### src/rtl/z80_io_pkg.sv
// Shared definitions for the Z80 I/O bus master.
// Register map, command/status fields and FSM encoding.
package z80_io_pkg;

  localparam logic [31:0] CMD_OFF    = 32'h0;
  localparam logic [31:0] RESULT_OFF = 32'h4;
  localparam logic [31:0] STATUS_OFF = 32'h8;

  localparam int PORT_LSB  = 0;
  localparam int WDATA_LSB = 8;
  localparam int WRITE_BIT = 16;

  localparam int ST_BUSY    = 0;
  localparam int ST_DONE    = 1;
  localparam int ST_OVERRUN = 2;

  typedef enum logic [1:0] {
    IDLE,
    SETUP,
    STROBE,
    HOLD
  } state_t;

  function automatic int max3(int a, int b, int c);
    int m;
    m = (a > b) ? a : b;
    return (m > c) ? m : c;
  endfunction

endpackage

### src/rtl/z80_cycle_timer.sv
// Loadable down-counter that stops at zero.
// Paces each phase of a Z80 I/O bus cycle.
module z80_cycle_timer #(
  parameter int W = 4
) (
  input  logic         clk,
  input  logic         reset_b,
  input  logic         load,
  input  logic [W-1:0] load_value,
  output logic         zero
);

  logic [W-1:0] count;

  always_ff @(posedge clk or negedge reset_b) begin
    if (!reset_b) begin
      count <= '0;
    end else if (load) begin
      count <= load_value;
    end else if (count != '0) begin
      count <= count - 1'b1;
    end
  end

  assign zero = (count == '0);

endmodule

### src/rtl/z80_io_master.sv
// Wishbone-controlled Z80 IN/OUT cycle generator.
// One command runs one setup/strobe/hold bus cycle.
module z80_io_master
  import z80_io_pkg::*;
#(
  parameter logic [31:0] BASE_ADDRESS  = 32'h3000_0100,
  parameter int          SETUP_CYCLES  = 2,
  parameter int          STROBE_CYCLES = 8,
  parameter int          HOLD_CYCLES   = 2
) (
  input  logic        clk,
  input  logic        reset_b,
  output logic        z80_write_strobe_b,
  output logic        z80_read_strobe_b,
  output logic [7:0]  z80_address_bus,
  output logic [7:0]  z80_data_bus_out,
  input  logic [7:0]  z80_data_bus_in,
  output logic        z80_bus_dir,
  input  logic        wb_cyc_in,
  input  logic        wb_stb_in,
  input  logic        wb_we_in,
  input  logic [31:0] wb_addr_in,
  input  logic [31:0] wb_data_in,
  output logic        wb_ack_out,
  output logic        wb_stall_out,
  output logic [31:0] wb_data_out
);

  localparam int MAXC =
    max3(SETUP_CYCLES, STROBE_CYCLES, HOLD_CYCLES);
  localparam int CW = $clog2(MAXC + 1);
  localparam logic [CW-1:0] SETUP_LD  = CW'(SETUP_CYCLES - 1);
  localparam logic [CW-1:0] STROBE_LD = CW'(STROBE_CYCLES - 1);
  localparam logic [CW-1:0] HOLD_LD   = CW'(HOLD_CYCLES - 1);

  state_t state, state_n;
  logic          load;
  logic [CW-1:0] load_val;
  logic          zero;

  logic [7:0] sync_data;
  logic [7:0] result;
  logic       is_write;
  logic       done;
  logic       overrun;

  logic        wb_req, hit_cmd, hit_res, hit_sta, hit_any;
  logic        cmd_wr, accept, ovr_set, ovr_clr;
  logic        res_rd, done_set, rdata_cap;
  logic [31:0] rd_mux;
  logic        unused_bits;

  assign wb_stall_out = 1'b0;
  assign unused_bits  = ^wb_data_in[31:17];

  assign wb_req  = wb_cyc_in && wb_stb_in;
  assign hit_cmd = wb_req && (wb_addr_in == BASE_ADDRESS + CMD_OFF);
  assign hit_res = wb_req && (wb_addr_in == BASE_ADDRESS + RESULT_OFF);
  assign hit_sta = wb_req && (wb_addr_in == BASE_ADDRESS + STATUS_OFF);
  assign hit_any = hit_cmd || hit_res || hit_sta;

  assign cmd_wr    = hit_cmd && wb_we_in;
  assign accept    = cmd_wr && (state == IDLE);
  assign ovr_set   = cmd_wr && (state != IDLE);
  assign ovr_clr   = hit_sta && wb_we_in && wb_data_in[ST_OVERRUN];
  assign res_rd    = hit_res && !wb_we_in;
  assign done_set  = (state == HOLD) && zero;
  assign rdata_cap = (state == STROBE) && zero && !is_write;

  z80_cycle_timer #(.W(CW)) u_timer (
    .clk        (clk),
    .reset_b    (reset_b),
    .load       (load),
    .load_value (load_val),
    .zero       (zero)
  );

  always_comb begin
    state_n  = state;
    load     = 1'b0;
    load_val = '0;
    unique case (state)
      IDLE: if (accept) begin
        state_n  = SETUP;
        load     = 1'b1;
        load_val = SETUP_LD;
      end
      SETUP: if (zero) begin
        state_n  = STROBE;
        load     = 1'b1;
        load_val = STROBE_LD;
      end
      STROBE: if (zero) begin
        state_n  = HOLD;
        load     = 1'b1;
        load_val = HOLD_LD;
      end
      HOLD: if (zero) state_n = IDLE;
      default: state_n = IDLE;
    endcase
  end

  always_comb begin
    rd_mux = '0;
    unique case (1'b1)
      hit_res: rd_mux = {23'b0, done, result};
      hit_sta: rd_mux = {29'b0, overrun, done,
                         (state != IDLE)};
      default: rd_mux = '0;
    endcase
  end

  always_ff @(posedge clk or negedge reset_b) begin
    if (!reset_b) begin
      state              <= IDLE;
      sync_data          <= '0;
      result             <= '0;
      is_write           <= 1'b0;
      done               <= 1'b0;
      overrun            <= 1'b0;
      z80_write_strobe_b <= 1'b1;
      z80_read_strobe_b  <= 1'b1;
      z80_address_bus    <= '0;
      z80_data_bus_out   <= '0;
      z80_bus_dir        <= 1'b0;
      wb_ack_out         <= 1'b0;
      wb_data_out        <= '0;
    end else begin
      state       <= state_n;
      sync_data   <= z80_data_bus_in;
      wb_ack_out  <= hit_any;
      wb_data_out <= (hit_any && !wb_we_in) ? rd_mux : '0;

      if (accept) begin
        is_write        <= wb_data_in[WRITE_BIT];
        z80_address_bus <= wb_data_in[PORT_LSB +: 8];
        if (wb_data_in[WRITE_BIT])
          z80_data_bus_out <= wb_data_in[WDATA_LSB +: 8];
      end

      // Strobes follow the next state so they stay registered.
      z80_write_strobe_b <= !((state_n == STROBE) && is_write);
      z80_read_strobe_b  <= !((state_n == STROBE) && !is_write);
      z80_bus_dir <= accept ? wb_data_in[WRITE_BIT]
                            : ((state_n != IDLE) && is_write);

      if (rdata_cap) result <= sync_data;

      if (done_set)
        done <= 1'b1;
      else if (accept || res_rd)
        done <= 1'b0;

      if (ovr_set)
        overrun <= 1'b1;
      else if (ovr_clr)
        overrun <= 1'b0;
    end
  end

endmodule
### config.mk
export PLATFORM = asap7
export DESIGN_NAME = z80_io_master
export DESIGN_NICKNAME = d
export VERILOG_FILES = /design/src/rtl/z80_io_pkg.sv /design/src/rtl/z80_cycle_timer.sv /design/src/rtl/z80_io_master.sv
export SDC_FILE = /design/constraint.sdc
export NUM_CORES = 1
export LEC_CHECK = 0
export ABC_CLOCK_PERIOD_IN_PS = 380
export BUFFER_PORTS_ARGS = -buffer_cell BUFx2_ASAP7_75t_R
export CAP_MARGIN = 20
export CORE_AREA = 1 1 9 12.3
export CORNER = WC
export CTS_CLUSTER_SIZE = 24
export DETAILED_ROUTE_END_ITERATION = 8
export DIE_AREA = 0 0 10 13.3
export HOLD_SLACK_MARGIN = 2.0
export PLACE_DENSITY = 0.74
export SLEW_MARGIN = 15
export SYNTH_ARGS = -nofsm -noshare
export SYNTH_HDL_FRONTEND = slang
export SYNTH_SLANG_ARGS = --single-unit
### constraint.sdc
# times in ps, capacitances in fF
create_clock -name clk -period 380 [get_ports clk]
set_input_delay 19 -clock clk [delete_from_list [all_inputs] [get_ports clk]]
set_output_delay 19 -clock clk [all_outputs]
set_load 2 [all_outputs]
==> impl_metrics.tcl, run 1 <==
set metrics [dict create \
    max_freq_mhz 2741 \
    grt_usage 0.07425 \
    total_power_w 0.0002065 \
    drcViolationCount 0 \
    dieArea_um2 133.0 \
    fin_crit_ps 364.8 \
    dp_slack_ps -32.84 \
    max-cap-violations 0 \
    ir_drop_mv 2.031 \
    slew_headroom 0.2511 \
    hp-class "in -> async" \
    grt_pass1_vias 2905 \
    synth_area_leaders "DFFASRHQNx1 54%, BUFx2 6.4%, INVx1 6.0%" \
    netlist_area_um2 37.81 \
    htreeDepth 2 \
    fin_util 0.6114 \
    ys_ff_latch 54 \
    yosysTopAreaCellShare 0.5415 \
    end_kind "flop" \
    wl_m4_um 91 \
    area.growth.synth_to_final_pct 42.11 \
    gr-total-overflow 0 \
    routed.top_layer "M5" \
    via_per_inst 5.353 \
    slew_violations 0 \
    synth_cells 259 \
    dr.pass1.iters 2 \
    crit_type "reg -> reg" \
    yosys_warnings 1 \
    clkTransAtPathRegs_ps 44 \
    placementRows 41 \
    drtAntennaViolNets 0 \
    wl_per_cell_um 1.460 \
    fin_nets 545 \
    finalSetupViolations 0 \
    ios 130 \
    drive_above_1_share 0.4231 \
    route.m3.wl_um 418 \
    cts_tree "built" \
    drt_iter0_markers 74 \
    die_x_um 10 \
    syn_area_per_cell_um2 0.1460 \
    core_region_area_um2 87.87 \
    yosysTopAreaCell "DFFASRHQNx1" \
    grt_max_degree 37 \
    fin_tns_setup_ps 0 \
    port_buffers 90 \
    vias 2944 \
    cp.arrival_ps 443 \
    synth_common_cells "54 x DFFASRHQNx1, 52 x INVx1, 33 x BUFx2" \
    gp_congestion 0.5536 \
    status "completed" \
    grt_pass1_wl_um 1272 \
    clockRootBuffer "BUFx4" \
    cts_inserted_buffers 5 \
    ctsLongestPathBuffers 2 \
    fin_crit_sh 0.9601 \
    worst_slack_ps 15.16 \
    hold_viol 0 \
    yosysSeqAreaShare 0.5415 \
    p_leak_nw 565.3 \
    dp_hpwl_um 629 \
    fp.dieH_um 13.30 \
    synth_cell_types 29 \
    rsz0062_at_grt "false" \
    start_util 0.4302 \
    cp-start-kind "flop" \
    skew_ps 6.459 \
    cp_max_fo 8 \
    diodes 0 \
    synth_ff_type "DFFASRHQNx1" \
    wl_m2_um 236 \
    required_ps 459 \
    routed_wl_um 803 \
    yosysMostFrequentCell "DFFASRHQNx1" \
    async_flop_share 1.000 \
    cts.sinks 54 \
    worst_pin_slew_ps 239.6 \
    cellPowerDensity_nw_per_um2 3843 \
    clk_latency_ps 85 \
]
## metrics by stage
step | hold slack [ps] | cell area, um^2 | instances
3_3_place_gp | 25.76 | 49.25 | 493
6_report | 4.217 | 53.73 | 550
3_5_place_dp | 25.89 | 49.25 | 493
2_1_floorplan | -23.84 | 41.19 | 335
5_1_grt | 2.870 | 53.73 | 550
4_1_cts | 2.118 | 53.14 | 542
## placed cells by master, fill, tap and decap left out, drive strengths merged
master and instances:
AND2 11, AND3 7, AND4 10, AND5 1
AO21 4, AO22 1, AO32 2, AOI21 17
AOI211 2, BUF 169, DFFASRHQN 54, INV 53
NAND2 5, NOR2 7, NOR3 2, OA21 11
OA31 1, OAI21 2, OAI22 4, OR2 1
OR3 4, OR4 16, OR5 4, TIEHI 54
TIELO 24, XNOR2 2
## sequential cells by signal, summed over array words and instances (netlist names)
register	flops
done	1
is_write	1
overrun	1
result	8
state	2
sync_data	8
u_timer.count	4
wb_ack_out	1
wb_data_out	9
z80_address_bus	8
z80_bus_dir	1
z80_data_bus_out	8
z80_read_strobe_b	1
z80_write_strobe_b	1
## power by group
| part | switching [W] | leakage (nW) | internal (W) | total, W |
|---|---|---|---|---|
| clock | 0.0000409 | 14.6 | 0.0000290 | 0.0000700 |
| sequential | 0.00000226 | 124 | 0.0000944 | 0.0000968 |
| combinational | 0.0000205 | 427 | 0.0000188 | 0.0000397 |
## cells by family after synthesis
family / Yosys count / synth area share
AOI/OAI and AO/OA: 44 / 0.1381
xor gates and xnor gates: 2 / 0.008484
buffers and inverters: 89 / 0.1346
DFF: 54 / 0.5415
other: 2 / 0.002314
and+or+nand+nor: 68 / 0.1751
## critical path, cell delays in order (launching register included)
cell,delay [ps]
DFFASRHQNx1,102
AND3x1,55
AND2x2,50
AND4x1,86
AND2x2,50
AOI21x1,14
## path summary, 6_finish.rpt
| check | to | slack [ps] | from | depth (start not counted) |
|---|---|---|---|---|
| setup / recovery | result[3] | 15 | u_timer.count[2] | 5 |
| hold / removal | z80_address_bus[0] | 4 | reset_b | 4 |
| setup reg to reg | result[3] | 15 | u_timer.count[2] | 5 |
| hold reg to reg | z80_address_bus[0] | 85 | z80_address_bus[0] | 1 |
| max in group asynchronous | z80_read_strobe_b | 220 | reset_b | 4 |
| min in group clk | z80_data_bus_out[6] | 6 | wb_data_in[14] | 3 |
## layout make-up
cell class / instances / area (um^2)
Tap cell: 82 / 2.391
Sequential cell: 54 / 20.47
Inverter: 52 / 2.289
Tie cell: 78 / 3.412
Clock inverter: 1 / 0.1166
Timing Repair Buffer: 163 / 12.17
Fill cell: 483 / 34.15
Multi-Input combinational cell: 114 / 12.16
Clock buffer: 6 / 0.7144
## metal layers
metal | vias up | track usage
M7 | - | 0
M6 | 0 | 0
M5 | 0 | 0.03928
M4 | 69 | 0.03480
M3 | 193 | 0.1584
M2 | 1522 | 0.1314
M1 | 1160 | -
## what timing repair did
action | in CTS | in global routing
hold endpoints to repair | 59 | 8
gates resized for setup | 0 | 0
hold buffers | 42 | 8
setup buffers | 0 | 0
(Power assumes the default switching activity.)
==> inputs of run 2 (changes only) <==
ABC_AREA = 1   (was default)
ABC_CLOCK_PERIOD_IN_PS = 390   (was 380)
PLACE_DENSITY = 0.78   (was 0.74)
clock period = 390 ps   (was 380 ps; I/O delays follow)
==> run 2 against run 1 <==
Against the previous run: non-clock buffer count is 9 higher; hold slack worse by 1.3 ps; die area is the same; clock power fell by 1%; routed wire length grew 0.25%; highest routed layer unchanged; utilization rose by 7.4 points; maximum frequency decreased by 3.5%; total power is 41% higher; critical endpoint is now u_timer.count[2]; clock-buffer cell count stayed put; flip-flop and latch count is the same.
==> impl_metrics.tcl, run 2 <==
set metrics [dict create \
    status "completed" \
    rsz0062_at_grt "true" \
    hp-class "in -> async" \
    gp_congestion 0.5531 \
    gr-total-overflow 0 \
    synth_common_cells "57 x INVx1, 54 x DFFASRHQNx1, 33 x OAI21x1" \
    clockRootBuffer "BUFx4" \
    largest_reg_flops 9 \
    cp_max_fo 3 \
    p_leak_nw 640.9 \
    seqPwrFrac 0.362 \
    final_cell_mix "168 x BUFx2, 57 x INVx1, 54 x DFFASRHQNx1, 54 x TIEHIx1, 33 x OAI21x1" \
    cp_common_cell "NOR2x1" \
    synth_cell_types 28 \
    fillerInstances 462 \
    slowest_delay_ps 112 \
    path_cells "NAND2x2 > NOR2x2 > NAND2x2 > NOR2x1 > AO21x1 > INVx1 > OAI21x1 > NOR2x1 > NOR2x1" \
    clkPwrFrac 0.237 \
    fin_crit_ps 377.9 \
    yosysTopAreaCellShare 0.4766 \
    ff2ff_path_depth 9 \
    cts.sinks 54 \
    required_ps 475 \
    skew_ps 6.166 \
    p_int_w 0.0001784 \
    synth_cells 304 \
    fin_crit_sh 0.9690 \
    cellPowerDensity_nw_per_um2 4823 \
    power.switching_w 0.0001117 \
    ys_ff_latch 54 \
    clk_latency_ps 86 \
    slew_violations 0 \
    crit_type "reg -> reg" \
    area.growth.synth_to_final_pct 40.32 \
    drtAntennaViolNets 0 \
    worst_pin_slew_ps 214.9 \
    fin_util 0.6859 \
    cts_inserted_buffers 5 \
    drcViolationCount 0 \
    vias 3160 \
    crit_family "simple AND/OR/NAND/NOR gates" \
    grt_pass1_vias 3230 \
    core_region_area_um2 87.87 \
    synth_ff_type "DFFASRHQNx1" \
    path_depth 9 \
    max-cap-violations 0 \
    ios 130 \
    slew_headroom 0.3283 \
    drt_iter0_markers 44 \
    syn_area_per_cell_um2 0.1413 \
    die_x_um 10 \
    hold_viol 0 \
    cp.arrival_ps 463 \
    clkTransAtPathRegs_ps 46 \
    synth_area_leaders "DFFASRHQNx1 48%, OAI21x1 9.0%, INVx1 5.8%" \
    port_buffers 90 \
    fp.dieH_um 13.30 \
    cp-start-kind "flop" \
    placementRows 41 \
    max_freq_mhz 2646 \
    yosysTopAreaCell "DFFASRHQNx1" \
    fin_nets 610 \
    ctsLongestPathBuffers 2 \
    finalSetupViolations 0 \
    cts_tree "built" \
    dieArea_um2 133.0 \
    end_kind "flop" \
    wl_per_cell_um 1.307 \
    yosys_warnings 1 \
    p_sw_frac 0.3841 \
    dr.pass1.iters 3 \
    total_power_w 0.0002907 \
    diodes 0 \
    yosysSeqAreaShare 0.4766 \
    ir_drop_mv 1.973 \
    htreeDepth 2 \
    final_common_cell "BUFx2" \
    yosysMostFrequentCell "INVx1" \
    largest-register "wb_data_out" \
    start_util 0.4888 \
    routed_wl_um 805 \
    via_per_inst 5.130 \
    drive_above_1_share 0.4270 \
    critPathBufInv 1 \
    netlist_area_um2 42.95 \
    grt_pass1_wl_um 1361 \
    pwr-share-comb 0.401 \
    async_flop_share 1.000 \
    grt_usage 0.07815 \
    critPathSlowestCell "DFFASRHQNx1" \
    grt_max_degree 32 \
    dp_hpwl_um 597.2 \
]
run 2: changes by cell type after synthesis, sizes merged, moves of 13 or more:
cell   before  now
OAI21       2   33
NOR2        7   39
AOI21      17    4
OR4        16    2
NAND2       5   38
run 2: worst min-delay path: cells and delay by family:
kind     cells  cell delay, ps
buf+inv      4             122
run 2: power groups by stage:
stage / combinational, W / clock [W] / sequential, W
floorplan: 0.0000847 / 0 / 0.000108
global placement: 0.000103 / 0 / 0.000108
detailed placement: 0.000105 / 0 / 0.000109
CTS: 0.000114 / 0.0000696 / 0.000106
global route: 0.000124 / 0.0000735 / 0.000106
finish: 0.000117 / 0.0000690 / 0.000105
run 2: path summary, 6_finish.rpt:
check                      slack [ps]             endpoint             start
max reg2reg                        12     u_timer.count[2]  u_timer.count[0]
min reg2reg                        71            result[0]      sync_data[0]
max                                12     u_timer.count[2]  u_timer.count[0]
min                                 3         sync_data[3]           reset_b
min in group clk                    5  z80_data_bus_out[7]    wb_data_in[15]
max in group asynchronous         251    z80_read_strobe_b           reset_b
run 2: per-layer routing:
layer | global-route usage | vias to the layer above | wire length (um)
M1 | - | 1270 | -
M7 | 0 | - | 0
M4 | 0.03573 | 63 | 95
M6 | 0 | 0 | 0
M2 | 0.1473 | 1628 | 242
M3 | 0.1648 | 199 | 415
M5 | 0.03522 | 0 | 52
run 2: per-stage QoR:
| step | cell area, um^2 | cells | hold slack [ps] | setup TNS [ps] | setup slack (ps) |
|---|---|---|---|---|---|
| floorplan | 46.28 | 380 | -23.34 | 0 | 5.267 |
| global placement | 53.90 | 533 | 26.29 | 0 | 10.89 |
| detailed placement | 53.90 | 533 | 26.45 | 0 | 1.042 |
| CTS | 59.89 | 611 | 2.029 | 0 | 5.364 |
| global route | 60.27 | 616 | 2.668 | -5.790 | -3.256 |
| finish | 60.27 | 616 | 2.898 | 0 | 12.09 |
run 2: kinds of logic after synthesis:
logic type	after synthesis	synth area share
simple gates	106	0.2685
xor+xnor	3	0.01120
other cells	2	0.002037
compound gates	50	0.1290
buf+inv	89	0.1127
flops	54	0.4766
run 2: cell type report:
| class | count | area, um^2 | share of cell area |
|---|---|---|---|
| Sequential cell | 54 | 20.47 | 0.3396 |
| Multi-Input combinational cell | 159 | 17.57 | 0.2915 |
| Timing Repair Buffer | 172 | 12.68 | 0.2104 |
| Tie cell | 78 | 3.412 | 0.05660 |
| Inverter | 63 | 2.858 | 0.04741 |
| Tap cell | 82 | 2.391 | 0.03967 |
| Clock buffer | 6 | 0.6853 | 0.01137 |
| Clock inverter | 2 | 0.2041 | 0.003387 |
run 2: repair_timing:
item,4_1_cts,5_1_grt
hold buffers,69,2
resized for setup,0,1
pin swaps,0,2
setup buffers,1,3
hold endpoints to repair,62,2
setup endpoints to repair,1,9
==> inputs of run 3 (changes only) <==
ABC_CLOCK_PERIOD_IN_PS = 480   (was 390)
clock period = 480 ps   (was 390 ps; I/O delays follow)
==> run 3 against run 2 <==
Against the previous run: the flow now finishes with violations (negative hold slack); register-to-register slack improved by 51 ps; sequential power down 18%; critical path depth decreased by 3; global-route usage shrank 0.14 points; final area down 1.7%; utilization down 1.1 points; largest cell class unchanged; clock power down 19%; flip-flop and latch count stayed put; combinational power is 24% lower; clock skew is 0.87 ps lower; first-iteration DRC count fell by 32%.
==> impl_metrics.tcl, run 3 (synthesis results as in run 2) <==
set metrics [dict create \
    slew_headroom 0.2548 \
    cts.sinks 54 \
    fin_crit_sh 0.8694 \
    clockRootBuffer "BUFx4" \
    rsz0062_at_grt "false" \
    power.switching_w 0.00008924 \
    clkTransAtPathRegs_ps 44 \
    worst_pin_slew_ps 238.5 \
    seqPwrFrac 0.373 \
    cts_inserted_buffers 5 \
    finalSetupViolations 0 \
    worst_slack_ps 62.70 \
    grt_pass1_vias 3159 \
    die_x_um 10 \
    pwr-share-comb 0.385 \
    fin_crit_ps 417.3 \
    finalNonFillerCells 604 \
    max-cap-violations 0 \
    placementRows 41 \
    fin_tns_setup_ps 0 \
    required_ps 562 \
    cp_max_fo 13 \
    largest-register "wb_data_out" \
    p_sw_frac 0.3875 \
    drcViolationCount 0 \
    crit_family "simple AND/OR/NAND/NOR gates" \
    routed_wl_um 787 \
    start_util 0.4888 \
    fp.dieH_um 13.30 \
    hp-class "in -> async" \
    vias 3023 \
    fin_nets 598 \
    p_leak_nw 620.2 \
    max_freq_mhz 2396 \
    place_inst 527 \
    drive_above_1_share 0.4119 \
    drt_iter0_markers 30 \
    fillerInstances 466 \
    status "finished, violations left" \
    ir_drop_mv 1.365 \
    final_cell_mix "158 x BUFx2, 57 x INVx1, 54 x DFFASRHQNx1, 54 x TIEHIx1, 33 x OAI21x1" \
    dp_slack_ps 68.89 \
    dp_hpwl_um 605 \
    multiInputGateArea_um2 17.55 \
    gr-total-overflow 0 \
    cts_tree "built" \
    htreeDepth 2 \
    dr.pass1.iters 3 \
    port_buffers 90 \
    register_area_um2 20.47 \
    cts_setup_buffers 0 \
    gp_congestion 0.5574 \
    largest_reg_flops 9 \
    cp-start-kind "flop" \
    cts_resized 0 \
    violations "negative hold slack" \
    final_common_cell "BUFx2" \
    grt_max_degree 55 \
    area.growth.synth_to_final_pct 37.98 \
    grt_usage 0.07677 \
    dieArea_um2 133.0 \
    drtAntennaViolNets 0 \
    crit_type "reg -> reg" \
    hold_ws_ps -0.8805 \
    slew_violations 0 \
    ctsHoldBuffers 69 \
    path_cells "NAND2x2 > NOR2x2 > AND3x1 > NAND2x1 > NOR2x1 > AO21x1" \
    cp.arrival_ps 499 \
    grt_pass1_wl_um 1330 \
    critPathSlowestCell "DFFASRHQNx1" \
    diodes 0 \
    wl_per_cell_um 1.303 \
    skew_ps 5.294 \
    core_region_area_um2 87.87 \
    total_power_w 0.0002303 \
    end_kind "flop" \
    ios 130 \
    cellPowerDensity_nw_per_um2 3886 \
    slowest_delay_ps 122 \
    p_int_w 0.0001404 \
    via_per_inst 5.005 \
    design_area_um2 59.27 \
    clkPwrFrac 0.242 \
    hold_viol 2 \
    ctsLongestPathBuffers 2 \
    critPathBufInv 0 \
    postPlaceCellArea_um2 53.35 \
    clk_latency_ps 85 \
]
-- run 3: cell types whose count changed in the layout (fill, tap and decap cells not counted) --
cell / before / now
AND3x1: 6 / 7
AND3x2: 2 / 1
BUFx2: 168 / 158
BUFx5: 1 / 0
BUFx6f: 1 / 0
INVx4: 0 / 1
INVx5: 2 / 0
INVx6: 0 / 1
-- run 3: power groups by stage --
stage / Combinational [W] / Sequential [W] / Clock, W
2_1_floorplan: 0.0000689 / 0.0000877 / 0
3_3_place_gp: 0.0000807 / 0.0000880 / 0
3_5_place_dp: 0.0000820 / 0.0000883 / 0
4_1_cts: 0.0000889 / 0.0000859 / 0.0000570
5_1_grt: 0.0000948 / 0.0000862 / 0.0000599
6_report: 0.0000886 / 0.0000859 / 0.0000558
-- run 3: final cells by class --
cell class	instances	area share
Clock buffer	6	0.01156
Clock inverter	2	0.003444
Inverter	63	0.04822
Multi-Input combinational cell	159	0.2962
Sequential cell	54	0.3454
Tap cell	82	0.04034
Tie cell	78	0.05756
Timing Repair Buffer	160	0.1973
-- run 3: path summary, 6_finish.rpt --
check                                 start                  end  slack [ps]  cells after the start
setup reg to reg           u_timer.count[0]            result[4]          63                      6
setup / recovery           u_timer.count[0]            result[4]          63                      6
max in group asynchronous           reset_b    z80_read_strobe_b         373                      2
hold / removal                      reset_b  z80_data_bus_out[4]        -0.9                      2
min in group clk              wb_addr_in[3]       wb_data_out[1]           4                      4
hold reg to reg                sync_data[2]            result[2]          68                      1
-- run 3: metrics by stage --
| step | hold WS [ps] | util |
|---|---|---|
| global placement | 30.79 | 0.6071 |
| floorplan | -18.84 | - |
| finish | -0.8805 | 0.6745 |
| detailed placement | 30.89 | 0.6071 |
| global route | 3.154 | 0.6745 |
| CTS | 2.134 | 0.6745 |
-- run 3: per-layer routing --
| metal | part of all wire | vias up | GRT usage | wire (um) |
|---|---|---|---|---|
| M7 | 0 | - | 0 | 0 |
| M6 | 0 | 0 | 0 | 0 |
| M5 | 0.069 | 0 | 0.03585 | 54 |
| M4 | 0.11 | 63 | 0.03388 | 88 |
| M3 | 0.52 | 179 | 0.1706 | 411 |
| M2 | 0.30 | 1535 | 0.1337 | 233 |
| M1 | - | 1246 | - | - |
